### config.mk
export PLATFORM = ihp-sg13g2
export DESIGN_NAME = segment_display_driver
export DESIGN_NICKNAME = d
export VERILOG_FILES = /design/src/rtl/segment_display_driver_pkg.sv /design/src/rtl/segment_display_driver_encoder.sv /design/src/rtl/segment_display_driver.sv
export SDC_FILE = /design/constraint.sdc
export NUM_CORES = 1
export LEC_CHECK = 0
export ABC_AREA = 1
export ABC_CLOCK_PERIOD_IN_PS = 1200
export BUFFER_PORTS_ARGS = -buffer_cell sg13g2_buf_4
export CORE_UTILIZATION = 25
export DETAILED_ROUTE_END_ITERATION = 6
export GPL_TIMING_DRIVEN = 0
export PLACE_DENSITY = 0.51
export SYNTH_ARGS = -nofsm -noshare
export SYNTH_HDL_FRONTEND = slang
export SYNTH_SLANG_ARGS = --single-unit
### constraint.sdc
create_clock -name clock -period 1.2 [get_ports clock]
set_clock_uncertainty 0.05 [all_clocks]
set_input_delay 0.06 -clock clock [delete_from_list [all_inputs] [get_ports clock]]
set_output_delay 0.06 -clock clock [all_outputs]
set_load 0.03 [all_outputs]
### src/rtl/segment_display_driver_pkg.sv
// Shared symbol codes, segment patterns, digit positions and the status snapshot layout
// for the irrigation status display.
package segment_display_driver_pkg;

  // Symbol codes fed to the encoder; values 0..7 are the decimal digits themselves.
  typedef enum logic [3:0] {
    SYM_0       = 4'd0,
    SYM_1       = 4'd1,
    SYM_2       = 4'd2,
    SYM_3       = 4'd3,
    SYM_4       = 4'd4,
    SYM_5       = 4'd5,
    SYM_6       = 4'd6,
    SYM_7       = 4'd7,
    SYM_E       = 4'd8,
    SYM_S       = 4'd9,
    SYM_LOWER_D = 4'd10,
    SYM_DASH    = 4'd11,
    SYM_LOWER_U = 4'd12,
    SYM_F       = 4'd13,
    SYM_C       = 4'd14,
    SYM_BLANK   = 4'd15
  } symbol_e;

  // Active-low {g,f,e,d,c,b,a} patterns for a common-anode display.
  localparam logic [6:0] SEG_0       = 7'h40;
  localparam logic [6:0] SEG_1       = 7'h79;
  localparam logic [6:0] SEG_2       = 7'h24;
  localparam logic [6:0] SEG_3       = 7'h30;
  localparam logic [6:0] SEG_4       = 7'h19;
  localparam logic [6:0] SEG_5       = 7'h12;
  localparam logic [6:0] SEG_6       = 7'h02;
  localparam logic [6:0] SEG_7       = 7'h78;
  localparam logic [6:0] SEG_E       = 7'h06;
  localparam logic [6:0] SEG_S       = 7'h12;
  localparam logic [6:0] SEG_LOWER_D = 7'h21;
  localparam logic [6:0] SEG_DASH    = 7'h3F;
  localparam logic [6:0] SEG_LOWER_U = 7'h63;
  localparam logic [6:0] SEG_F       = 7'h0E;
  localparam logic [6:0] SEG_C       = 7'h46;
  localparam logic [6:0] SEG_BLANK   = 7'h7F;

  // Physical digit positions; index 3 is the last slot of a frame.
  localparam logic [1:0] DIGIT_LEVEL = 2'd0;
  localparam logic [1:0] DIGIT_FLOW  = 2'd1;
  localparam logic [1:0] DIGIT_FERT  = 2'd2;
  localparam logic [1:0] DIGIT_MODE  = 2'd3;

  // One frame's worth of captured irrigation status.
  typedef struct packed {
    logic [2:0] waterLevel;
    logic       watering;
    logic       filling;
    logic       splinker;
    logic       dripper;
    logic       fertilising;
    logic       cleaning;
    logic       inputError;
  } status_t;

  // Tank level 0..7 maps straight onto the numeric symbol codes.
  function automatic symbol_e levelSymbol(input logic [2:0] level);
    return symbol_e'({1'b0, level});
  endfunction

endpackage

### src/rtl/segment_display_driver_encoder.sv
// Combinational symbol-code to active-low seven-segment pattern decoder.
module segment_display_driver_encoder
  import segment_display_driver_pkg::*;
(
  input  logic [3:0] sym_i,
  output logic [6:0] seg_o
);

  // Look up the segment pattern for the requested symbol.
  always_comb begin
    seg_o = SEG_BLANK;
    case (symbol_e'(sym_i))
      SYM_0:       seg_o = SEG_0;
      SYM_1:       seg_o = SEG_1;
      SYM_2:       seg_o = SEG_2;
      SYM_3:       seg_o = SEG_3;
      SYM_4:       seg_o = SEG_4;
      SYM_5:       seg_o = SEG_5;
      SYM_6:       seg_o = SEG_6;
      SYM_7:       seg_o = SEG_7;
      SYM_E:       seg_o = SEG_E;
      SYM_S:       seg_o = SEG_S;
      SYM_LOWER_D: seg_o = SEG_LOWER_D;
      SYM_DASH:    seg_o = SEG_DASH;
      SYM_LOWER_U: seg_o = SEG_LOWER_U;
      SYM_F:       seg_o = SEG_F;
      SYM_C:       seg_o = SEG_C;
      SYM_BLANK:   seg_o = SEG_BLANK;
      default:     seg_o = SEG_BLANK;
    endcase
  end

endmodule

### src/rtl/segment_display_driver.sv
// Four-digit multiplexed status display for the irrigation controller. Inputs are
// snapshotted once per frame so a frame never mixes old and new status; every digit
// slot starts with a short all-off window to suppress ghosting between digits.
module segment_display_driver
  import segment_display_driver_pkg::*;
#(
  parameter int SCAN_DIVIDER = 1000,
  parameter int BLANK_CYCLES = 8,
  parameter int BLINK_FRAMES = 64
) (
  input  logic       clock,
  input  logic       reset_button,
  input  logic [2:0] water_level,
  input  logic       watering,
  input  logic       filling,
  input  logic       splinker,
  input  logic       dripper,
  input  logic       fertilising,
  input  logic       cleaning,
  input  logic       input_error,
  output logic [6:0] segments,
  output logic       decimal_point,
  output logic [3:0] digit_select
);

  localparam int PRESC_W = (SCAN_DIVIDER > 1) ? $clog2(SCAN_DIVIDER) : 1;
  localparam int FRAME_W = (BLINK_FRAMES > 1) ? $clog2(BLINK_FRAMES) : 1;
  localparam logic [PRESC_W-1:0] PRESC_LAST = PRESC_W'(SCAN_DIVIDER - 1);
  localparam logic [PRESC_W-1:0] BLANK_END  = PRESC_W'(BLANK_CYCLES);
  localparam logic [FRAME_W-1:0] FRAME_LAST = FRAME_W'(BLINK_FRAMES - 1);

  logic [PRESC_W-1:0] prescaler_q, prescaler_d;
  logic [1:0]         digitIdx_q, digitIdx_d;
  logic [FRAME_W-1:0] frameCount_q, frameCount_d;
  logic               blinkPhase_q, blinkPhase_d;
  status_t            snapshot_q, snapshot_d;
  logic [6:0]         segments_q, segments_d;
  logic               decimalPoint_q, decimalPoint_d;
  logic [3:0]         digitSelect_q, digitSelect_d;

  status_t            liveStatus;
  logic               slotEnd;
  logic               frameEnd;
  logic               inBlankTime;
  logic               errorBlank;
  logic               levelCritical;
  symbol_e            digitSym;
  logic [6:0]         encodedSeg;

  // Gather the live inputs into the snapshot layout.
  always_comb begin
    liveStatus.waterLevel  = water_level;
    liveStatus.watering    = watering;
    liveStatus.filling     = filling;
    liveStatus.splinker    = splinker;
    liveStatus.dripper     = dripper;
    liveStatus.fertilising = fertilising;
    liveStatus.cleaning    = cleaning;
    liveStatus.inputError  = input_error;
  end

  // Advance the slot prescaler, digit index, frame counter, blink phase and snapshot.
  always_comb begin
    slotEnd      = (prescaler_q == PRESC_LAST);
    frameEnd     = slotEnd && (digitIdx_q == DIGIT_MODE);
    prescaler_d  = slotEnd ? '0 : prescaler_q + PRESC_W'(1);
    digitIdx_d   = slotEnd ? digitIdx_q + 2'd1 : digitIdx_q;
    frameCount_d = frameCount_q;
    blinkPhase_d = blinkPhase_q;
    snapshot_d   = snapshot_q;
    if (frameEnd) begin
      snapshot_d = liveStatus;
      if (frameCount_q == FRAME_LAST) begin
        frameCount_d = '0;
        blinkPhase_d = ~blinkPhase_q;
      end else begin
        frameCount_d = frameCount_q + FRAME_W'(1);
      end
    end
  end

  // Choose the symbol for the digit currently being scanned from the frozen snapshot.
  always_comb begin
    digitSym = SYM_BLANK;
    case (digitIdx_q)
      DIGIT_MODE: begin
        if (snapshot_q.inputError)    digitSym = SYM_E;
        else if (snapshot_q.splinker) digitSym = SYM_S;
        else if (snapshot_q.dripper)  digitSym = SYM_LOWER_D;
        else                          digitSym = SYM_DASH;
      end
      DIGIT_FERT: begin
        if (snapshot_q.fertilising)   digitSym = SYM_F;
        else if (snapshot_q.cleaning) digitSym = SYM_C;
        else                          digitSym = SYM_BLANK;
      end
      DIGIT_FLOW: begin
        if (snapshot_q.filling)       digitSym = SYM_LOWER_U;
        else if (snapshot_q.watering) digitSym = SYM_LOWER_D;
        else                          digitSym = SYM_DASH;
      end
      default: digitSym = levelSymbol(snapshot_q.waterLevel);
    endcase
  end

  segment_display_driver_encoder u_encoder (
    .sym_i (digitSym),
    .seg_o (encodedSeg)
  );

  // Apply ghosting blank time, error blink and low-tank decimal point to the next outputs.
  always_comb begin
    inBlankTime    = (prescaler_q < BLANK_END);
    errorBlank     = snapshot_q.inputError && blinkPhase_q;
    levelCritical  = (snapshot_q.waterLevel <= 3'd1);
    segments_d     = SEG_BLANK;
    decimalPoint_d = 1'b1;
    digitSelect_d  = 4'hF;
    if (!inBlankTime && !errorBlank) begin
      segments_d    = encodedSeg;
      digitSelect_d = ~(4'b0001 << digitIdx_q);
      if ((digitIdx_q == DIGIT_LEVEL) && levelCritical && !blinkPhase_q) begin
        decimalPoint_d = 1'b0;
      end
    end
  end

  // Register scan state and outputs; a low reset_button blanks the display and restarts the scan.
  always_ff @(posedge clock) begin
    if (!reset_button) begin
      prescaler_q    <= '0;
      digitIdx_q     <= DIGIT_LEVEL;
      frameCount_q   <= '0;
      blinkPhase_q   <= 1'b0;
      snapshot_q     <= '0;
      segments_q     <= SEG_BLANK;
      decimalPoint_q <= 1'b1;
      digitSelect_q  <= 4'hF;
    end else begin
      prescaler_q    <= prescaler_d;
      digitIdx_q     <= digitIdx_d;
      frameCount_q   <= frameCount_d;
      blinkPhase_q   <= blinkPhase_d;
      snapshot_q     <= snapshot_d;
      segments_q     <= segments_d;
      decimalPoint_q <= decimalPoint_d;
      digitSelect_q  <= digitSelect_d;
    end
  end

  assign segments      = segments_q;
  assign decimal_point = decimalPoint_q;
  assign digit_select  = digitSelect_q;

endmodule
==> impl_metrics.tcl, run 1 <==
set metrics [dict create \
    wl_per_cell_um 18.19 \
    finalInstanceArea_mm2 0.005329 \
    fillCellCount 993 \
    regToRegStartpoint "prescaler_q[8]$_SDFF_PP0_" \
    syn_to_final_growth_pct 41.00 \
    synth_xor_area_share_pct 0.3841 \
    synthSimpleGateAreaFrac_pct 28.04 \
    status "finished with violations" \
    drv_cap 0 \
    drtIter0Drc 82 \
    die_area_mm2 0.02495 \
    critPathMaxFanout 8 \
    synth-compound-area-share_pct 9.745 \
    rsz0062_at_grt "true" \
    cp_slowest_cell "dfrbpq_2" \
    grt.overflow.total 0 \
    grt_pass1_wl_um 10400 \
    grt_pass1_vias 1861 \
    numClockSinks 41 \
    dr_total_vias 1881 \
    dr.pass1.iters 4 \
    cts_buffer_depth 2 \
    regToRegSetupSlack_ns -0.08 \
    ys_types 28 \
    syn_inst 242 \
    multiInputGateArea_mm2 0.001555 \
    dp_hpwl_um 4663 \
    cp_data_arrival_time_ns 1.34 \
    antenna_found_initial 0 \
    violations "negative setup slack" \
    placed_cell_area_mm2 0.004440 \
    slew_headroom_pct 91.77 \
    seq_area_mm2 0.002023 \
    core_mm2 0.01481 \
    fp.dieH_um 158.0 \
    cts_buffers 9 \
    slowest_delay_ns 0.20 \
    drc_errors 0 \
    fin_nets 380 \
    io-pin-count 24 \
    fin_util_pct 35.99 \
    place.gp.congestion 0.4570 \
    period_needed_ns 1.281 \
    drv_fanout 0 \
    power.density_mw_per_mm2 473.7 \
    rows 32 \
    final.setup.worst_slack_ns -0.08058 \
    routed_wl_um 6785 \
    period_share_pct 106.7 \
    cp-endpoint "snapshot_q[4]$_SDFFE_PN0P_" \
    tightest_slew_ns 0.2064 \
    io_buffer_count 22 \
    muxShareOfSynthArea_pct 0 \
    die_w_um 158.0 \
    end_kind "flop" \
    root_buffer "buf_4" \
    synth_comb_area_leader "simple AND/OR/NAND/NOR gates" \
    grt_util_all_layers_pct 3.694 \
    viasPerCell 5.043 \
    ys_ff_latch 41 \
    hp-class "input pin to flop" \
    ir_drop_mv 18.74 \
    ys_warn_count 1 \
    power_w 0.002524 \
    ant_nets 0 \
    yosysSeqAreaShare_pct 53.15 \
    fmaxAchievable_mhz 780.9 \
    nWellTaps 0 \
    drive_above_1_share_pct 27.08 \
    syn-cell-area_mm2 0.003779 \
    start_util_pct 25.53 \
    htreeDepth 3 \
    diodes 0 \
    p_leak_nw 614.4 \
    reg2reg_depth 10 \
    cp_common_cell "buf_16" \
    setup_viol 17 \
    clk_pin_slew_ns 0.05 \
    crit_start "prescaler_q[8]$_SDFF_PP0_" \
    cts_tree "done" \
    path_cells "nand4_1 -> nor3_2 -> nand2_2 -> nor2_2 -> buf_8 -> buf_16 -> buf_16 -> buf_16 -> o21ai_1 -> a21oi_1" \
    rr_endpoint "snapshot_q[4]$_SDFFE_PN0P_" \
    syn_area_per_cell_um2 15.62 \
    hold_viol 0 \
    drv_slew 0 \
    path_class "flop to flop" \
    start_kind "flop" \
    fin_hold_ws_ns 0.1292 \
    crit_required_ns 1.26 \
    grt_start_max_net_pins 9 \
    clock_latency_ns 0.23 \
]
[logic make-up after synthesis]
family | count (synthesis)
other | 1
AOI/OAI and AO/OA | 37
and+or+nand+nor | 125
buffers and inverters | 37
DFF | 41
xor gates and xnor gates | 1
[worst min-delay path by stage]
stage	start	endpoint	slack, ns	cells past startpoint
detailed placement	reset_button	frameCount_q[2]$_SDFFE_PN0P_	0.17	3
finish	reset_button	snapshot_q[7]$_SDFFE_PN0P_	0.13	4
global placement	cleaning	snapshot_q[1]$_SDFFE_PN0P_	0.18	3
CTS	reset_button	snapshot_q[7]$_SDFFE_PN0P_	0.11	4
floorplan	water_level[0]	snapshot_q[7]$_SDFFE_PN0P_	0.11	2
global route	reset_button	snapshot_q[8]$_SDFFE_PN0P_	0.14	4
[critical path: cells and delay by family (launching register included)]
kind	cells	cell delay (ns)
flops	1	0.20
simple gates	4	0.47
buf+inv	4	0.29
compound gates	2	0.14
[report_power, final]
group	switching (W)	total, W	internal [W]
clock	0.000343	0.000637	0.000293
sequential	0.00000336	0.00180	0.00180
combinational	0.0000410	0.0000879	0.0000468
[cells in the mapped netlist]
cell,number,area [µm²]
buf_8,4,94.35
nor4_1,1,10.89
nor2b_1,5,45.36
nand2_2,7,76.20
nand2_1,42,304.8
a21o_1,1,12.70
or4_1,1,14.52
tiehi,1,7.258
nor2_1,27,196.0
nand2b_1,4,36.29
xnor2_1,1,14.52
dfrbpq_1,41,2009
nand3b_1,1,12.70
nor3_1,13,117.9
o21ai_1,12,108.9
a21oi_1,18,163.3
inv_1,29,157.9
nor3_2,2,32.66
nor2_2,3,32.66
a22oi_1,1,10.85
buf_2,1,9.072
buf_16,1,45.36
nor2b_2,1,12.70
a21oi_2,5,72.58
and2_1,1,9.072
nand4_1,2,21.77
inv_2,2,14.52
nand3_1,15,136.1
[through the flow]
stage / TNS (ns) / setup slack (ns) / cells
final: -0.9792 / -0.08058 / 373
after global routing: -2.858 / -0.1799 / 373
after CTS: -0.8402 / -0.09175 / 354
after detailed placement: -6.429 / -0.5104 / 311
after global placement: -0.4540 / -0.08494 / 304
after floorplan: 0 / 0.1149 / 282
[layout make-up]
cell class,instances,share of cell area [%]
inverters,31,3.405
tie cells,41,5.584
flip-flops and latches,41,37.96
clock inverters,7,0.7150
plain buffers,6,2.792
clock buffers,9,2.451
multi-input cells,163,29.18
repair buffers,75,17.91
[sequential cells by signal, indices dropped and copies added, names as in the netlist]
signal and cells:
blinkPhase_q 1, decimal_point 1, digitIdx_q 2, digit_select 4, frameCount_q 6, prescaler_q 10, segments 7, snapshot_q 10
[layout by cell type (no fill, tap or decap), types with 4 or more instances in the layout]
cell type and n:
nor2_1 20, nor2_2 10, buf_1 35, nor3_1 9, dfrbpq_2 8, buf_16 4
inv_1 33, nand2_1 31, buf_8 6, a21oi_2 7, dfrbpq_1 33, nand3_1 15
o21ai_1 12, a21oi_1 16, nand2b_1 4, buf_4 31, dlygate4sd3_1 11, nand2_2 18
inv_2 4, nor3_2 6, tiehi 41
[routing by layer]
| layer | wire [µm] | global-route usage (%) |
|---|---|---|
| Metal2 | 3569 | 8.736 |
| Metal3 | 3045 | 6.292 |
| Metal4 | 170 | 0 |
| Metal5 | 0 | 0 |
[timing repair]
action / 4_1_cts / 5_1_grt
setup buffers: 21 / 23
pin swaps: 10 / 22
setup endpoints to repair: 21 / 36
hold buffers: 11 / 0
gates resized for setup: 29 / 29
hold endpoints to repair: 11 / 0
Note: power is estimated with default switching activity, not from simulation.
==> inputs of run 2 (changes only) <==
ABC_AREA = not set   (was 1)
==> run 2 against run 1 <==
The flow still finishes with violations (negative setup slack); fmax increased by 0.60%; core utilization fell by 0.59 points; combinational power rose by 0.9%; critical path depth shrank 2; global-route usage rose by 0.13 points; worst hold slack got worse by 0.12 ns; synthesized cell count decreased by 6.6%; cell area is 0.48% lower; clock power decreased by 3.3%; sequential share of layout area is 0.22 points higher; first-iteration DRC count decreased by 7.3%; largest cell class unchanged.
==> impl_metrics.tcl, run 2 <==
set metrics [dict create \
    core_mm2 0.01498 \
    sequentialPowerShare_pct 71.9 \
    period_share_pct 106.1 \
    synthSimpleGateAreaFrac_pct 26.84 \
    io-pin-count 24 \
    numClockSinks 41 \
    period_needed_ns 1.273 \
    cts_buffers 9 \
    viasPerCell 5.077 \
    antenna_found_initial 0 \
    dr_total_vias 1782 \
    path_class "flop to flop" \
    drc_errors 0 \
    fin_util_pct 35.40 \
    dp_slack_ns -0.4893 \
    fin_tns_setup_ns -0.8609 \
    cp.depth 8 \
    start_util_pct 25.86 \
    drtIter0Drc 76 \
    grt_pass1_vias 1961 \
    ys_ff_latch 41 \
    placedCellCount 299 \
    internal_power_w 0.002137 \
    cp_num_buf_inv 3 \
    cp_data_arrival_time_ns 1.33 \
    drv_slew 0 \
    die_w_um 159.5 \
    start_kind "flop" \
    swShare_pct 14.70 \
    tightest_slew_ns 0.2567 \
    synth_top_cell_by_area "dfrbpq_1" \
    synthTopCellsByCount "41 x dfrbpq_1, 27 x nor2_1, 22 x nand2_1, 17 x nand2b_1, 11 x xor2_1" \
    synth_xor_area_share_pct 6.370 \
    die_area_mm2 0.02543 \
    ir_drop_mv 6.179 \
    yosysMostFrequentCell "dfrbpq_1" \
    place.gp.congestion 0.4651 \
    final.setup.worst_slack_ns -0.07298 \
    reg2reg_depth 8 \
    comb_power_share_pct 3.5 \
    violations "negative setup slack" \
    end_kind "flop" \
    clock_latency_ns 0.23 \
    drive_above_1_share_pct 24.50 \
    rows 32 \
    ys_types 30 \
    grt_util_all_layers_pct 3.821 \
    root_buffer "buf_4" \
    grt_pass1_wl_um 11300 \
    yosysSeqAreaShare_pct 51.85 \
    syn_to_final_growth_pct 36.91 \
    cts_tree "done" \
    diodes 0 \
    dr.pass1.iters 4 \
    syn-cell-area_mm2 0.003874 \
    synth_area_leaders "dfrbpq_1 52%, nor2_1 5.1%, nand2_1 4.1%" \
    final_common_cell "tiehi" \
    fin_nets 358 \
    fp.dieH_um 159.5 \
    syn_area_per_cell_um2 17.14 \
    synth_comb_area_leader "simple AND/OR/NAND/NOR gates" \
    syn_inst 226 \
    min_path_cells 3 \
    rsz0062_at_grt "true" \
    path_cells "nand3_1 -> nor4_2 -> buf_4 -> and2_2 -> buf_8 -> buf_16 -> nand2b_1 -> a21oi_2" \
    critPathMaxFanout 8 \
    synth_top_area_share_pct 51.85 \
    fin_hold_ws_ns 0.01271 \
    synth-main-ff-cell "dfrbpq_1" \
    slew_headroom_pct 89.76 \
    cp_top_family "simple AND/OR/NAND/NOR gates" \
    setup_viol 16 \
    wl_per_cell_um 19.33 \
    hp-class "input pin to flop" \
    io_buffer_count 23 \
    clk_pin_slew_ns 0.05 \
    final_cell_mix "41 x tiehi, 36 x buf_4, 32 x dfrbpq_1, 30 x buf_1, 25 x nor2_1" \
    dp_hpwl_um 4822 \
    status "finished with violations" \
    nWellTaps 0 \
    hold_viol 0 \
    pwr-share-clk_pct 24.6 \
    final_cells 351 \
    p_leak_nw 626.8 \
    htreeDepth 3 \
    cp_slowest_cell "dfrbpq_2" \
    drv_cap 0 \
    ant_nets 0 \
    synth-compound-area-share_pct 9.317 \
    grt.overflow.total 0 \
    crit_required_ns 1.25 \
    cts_buffer_depth 2 \
    slowest_delay_ns 0.21 \
    fillCellCount 994 \
    muxShareOfSynthArea_pct 1.452 \
    drv_fanout 0 \
    ys_warn_count 1 \
    power.density_mw_per_mm2 472.6 \
    fmaxAchievable_mhz 785.6 \
    p_sw_w 0.0003684 \
    routed_wl_um 6784 \
    grt_start_max_net_pins 9 \
]
==> run 2: cell types whose count changed after synthesis, sizes merged, moves of 7 or more <==
cell,change
nand2,-17
nand2b,+13
nand4,+8
nand3,-8
inv,-25
a21oi,-7
nor3,-11
xor2,+11
==> run 2: final timing paths <==
check	from	endpoint	slack, ns
max reg2reg	prescaler_q[7]$_SDFF_PP0_	snapshot_q[4]$_SDFFE_PN0P_	-0.07
min reg2reg	snapshot_q[6]$_SDFFE_PN0P_	snapshot_q[6]$_SDFFE_PN0P_	0.26
min	reset_button	prescaler_q[3]$_SDFF_PP0_	0.01
max	prescaler_q[7]$_SDFF_PP0_	snapshot_q[4]$_SDFFE_PN0P_	-0.07
==> run 2: timing repair <==
| item | in CTS | in global routing |
|---|---|---|
| hold endpoints to repair | 10 | 0 |
| setup endpoints to repair | 28 | 29 |
| pin swaps | 9 | 12 |
| resized for setup | 20 | 20 |
| hold buffers | 10 | 0 |
| setup buffers | 14 | 18 |
==> run 2: layout make-up <==
| class | instances | area (µm²) | share of cell area, % |
|---|---|---|---|
| clock buffers | 9 | 130.6 | 2.463 |
| clock inverters | 7 | 38.10 | 0.7184 |
| plain buffers | 9 | 117.9 | 2.224 |
| repair buffers | 70 | 923.5 | 17.41 |
| flip-flops and latches | 41 | 2025 | 38.18 |
| inverters | 6 | 32.66 | 0.6158 |
| multi-input cells | 168 | 1738 | 32.77 |
| tie cells | 41 | 297.6 | 5.611 |
==> run 2: tightest hold or removal path, delay by kind of cell <==
family                 cells  cell delay, ns
AND/OR/NAND/NOR            2            0.14
buffers and inverters      1            0.06
==> run 2: kinds of logic after synthesis <==
logic type,count (synthesis)
other,1
multiplexers,2
flip-flops,41
buffers and inverters,16
AND/OR/NAND/NOR,117
XOR/XNOR,17
AO/OA/AOI/OAI,32
==> run 2: through the flow <==
step                power (W)  area [µm²]
global route         0.002615        5303
finish               0.002506        5303
floorplan            0.001855        4169
global placement     0.001884        4503
CTS                  0.002535        5129
detailed placement   0.001887        4576
==> run 2: power groups by stage <==
| stage | Combinational (W) | Sequential (W) | Clock [W] |
|---|---|---|---|
| after floorplan | 0.0000285 | 0.00183 | 0 |
| after global placement | 0.0000571 | 0.00183 | 0 |
| after detailed placement | 0.0000597 | 0.00183 | 0 |
| after CTS | 0.0000884 | 0.00180 | 0.000646 |
| after global routing | 0.0000993 | 0.00180 | 0.000717 |
| final | 0.0000887 | 0.00180 | 0.000616 |
==> run 2: metal layers <==
| layer | wire (µm) | vias up | GRT usage [%] |
|---|---|---|---|
| Metal1 | - | 996 | - |
| Metal5 | 0 | - | 0 |
| Metal3 | 3238 | 15 | 6.530 |
| Metal4 | 48 | 0 | 0.01770 |
| Metal2 | 3497 | 771 | 9.009 |
==> inputs of run 3 (changes only) <==
BUFFER_PORTS_ARGS = -buffer_cell sg13g2_buf_2   (was -buffer_cell sg13g2_buf_4)
==> run 3 against run 2 <==
The flow still finishes with violations (negative setup slack); clock power grew 1%; first-iteration DRC count is 13% higher; non-clock buffer count down 3; critical endpoint is now snapshot_q[9]$_SDFFE_PN0P_.
==> impl_metrics.tcl, run 3 (synthesis gave the netlist of run 2 again) <==
set metrics [dict create \
    status "finished with violations" \
    violations "negative setup slack" \
    period_share_pct 108.4 \
    start_kind "flop" \
    fillCellCount 1006 \
    htreeDepth 3 \
    grt_util_all_layers_pct 3.817 \
    dp_slack_ns -0.5036 \
    sequentialPowerShare_pct 71.9 \
    rows 32 \
    metal4_usage_pct 0 \
    drv_cap 0 \
    grt.overflow.total 0 \
    regToRegSetupSlack_ns -0.10 \
    pwr-share-clk_pct 24.9 \
    hp-class "input pin to flop" \
    grt_start_max_net_pins 9 \
    die_area_mm2 0.02543 \
    wl_metal3_um 3188 \
    drive_above_1_share_pct 24.14 \
    cts_buffer_depth 2 \
    wl_metal2_um 3396 \
    use_metal3_pct 6.489 \
    period_needed_ns 1.301 \
    final_common_cell "tiehi" \
    power.density_mw_per_mm2 486.5 \
    cts_tree "done" \
    place.gp.congestion 0.4645 \
    critPathMaxFanout 8 \
    cts_buffers 9 \
    ant_nets 0 \
    min_path_cells 3 \
    tightest_slew_ns 0.2473 \
    viasPerCell 5.124 \
    io_buffer_count 23 \
    root_buffer "buf_4" \
    fmaxAchievable_mhz 768.7 \
    drv_slew 0 \
    clock_latency_ns 0.23 \
    swShare_pct 15.04 \
    syn_to_final_growth_pct 32.97 \
    drtIter0Drc 86 \
    dr_total_vias 1783 \
    cp_data_arrival_time_ns 1.36 \
    ir_drop_mv 5.561 \
    wl_metal4_um 137 \
    hold_viol 0 \
    nWellTaps 0 \
    wl_per_cell_um 19.32 \
    path_class "flop to flop" \
    routed_wl_um 6722 \
    io-pin-count 24 \
    grt_pass1_wl_um 11280 \
    drv_fanout 0 \
    setup_viol 17 \
    crit_required_ns 1.26 \
    rsz0062_at_grt "true" \
    grt_pass1_vias 1957 \
    use_metal2_pct 9.062 \
    internal_power_w 0.002129 \
    fin_hold_ws_ns 0.007368 \
    comb_power_share_pct 3.2 \
    dp_hpwl_um 4810 \
    core_mm2 0.01498 \
    drc_errors 0 \
    final.setup.worst_slack_ns -0.1010 \
    final_cell_mix "41 x tiehi, 33 x dfrbpq_1, 28 x buf_1, 26 x buf_2, 25 x nor2_1" \
    slew_headroom_pct 90.14 \
    fp.dieH_um 159.5 \
    clk_pin_slew_ns 0.05 \
    p_sw_w 0.0003768 \
    p_leak_nw 633.7 \
    busiest_layer "Metal2" \
    numClockSinks 41 \
    antenna_found_initial 0 \
    die_w_um 159.5 \
    dr.pass1.iters 4 \
    start_util_pct 25.86 \
    fin_nets 355 \
    diodes 0 \
    reg2reg_depth 8 \
    end_kind "flop" \
]
-- run 3: worst max-delay path, cell delays in order, from the launching register on --
cell and delay (ns):
dfrbpq_2 0.20, or2_1 0.14, nor4_2 0.22, buf_4 0.16, and2_2 0.13, buf_8 0.09
buf_16 0.07, nand2b_1 0.07, a21oi_2 0.05
-- run 3: metal layers --
layer	share of wire (%)	vias up
Metal1	-	990
Metal2	51	759
Metal3	47	34
Metal4	2.0	0
Metal5	0	-
-- run 3: worst paths after layout --
check,endpoint,from
setup / recovery,snapshot_q[9]$_SDFFE_PN0P_,prescaler_q[4]$_SDFF_PP0_
hold / removal,prescaler_q[5]$_SDFF_PP0_,reset_button
setup reg to reg,snapshot_q[9]$_SDFFE_PN0P_,prescaler_q[4]$_SDFF_PP0_
hold reg to reg,prescaler_q[9]$_SDFF_PP0_,prescaler_q[9]$_SDFF_PP0_
-- run 3: layout make-up --
type                            instances  area, µm²  area share [%]
Multi-Input combinational cell        168       1731           33.60
Sequential cell                        41       2023           39.27
Inverter                                6      38.10          0.7397
Tie cell                               41      297.6           5.777
Timing Repair Buffer                   67      760.2           14.76
Buffer                                  9      132.5           2.571
Clock buffer                            9      130.6           2.536
Clock inverter                          7      38.10          0.7397
-- run 3: metrics by stage --
stage	setup TNS, ns	utilization, %	total power (W)	area [µm²]	instances
2_1_floorplan	-0.6001	-	0.001855	4169	266
3_3_place_gp	-5.970	29.23	0.001876	4378	289
3_5_place_dp	-6.604	29.71	0.001878	4451	299
4_1_cts	-1.351	33.27	0.002525	4984	339
5_1_grt	-3.119	34.39	0.002592	5151	348
6_report	-1.358	34.39	0.002506	5151	348
-- run 3: power by group through the flow --
stage          clock [W]  combinational [W]  sequential (W)
2_1_floorplan          0          0.0000285         0.00183
3_3_place_gp           0          0.0000489         0.00183
3_5_place_dp           0          0.0000511         0.00183
4_1_cts         0.000646          0.0000786         0.00180
5_1_grt         0.000703          0.0000900         0.00180
6_report        0.000625          0.0000791         0.00180
-- run 3: timing repair --
action | 4_1_cts | 5_1_grt
pin swaps | 9 | 10
hold buffers | 10 | 0
setup endpoints to repair | 28 | 29
endpoints found under the hold margin | 10 | 0
setup buffers | 15 | 14
resized for setup | 17 | 21
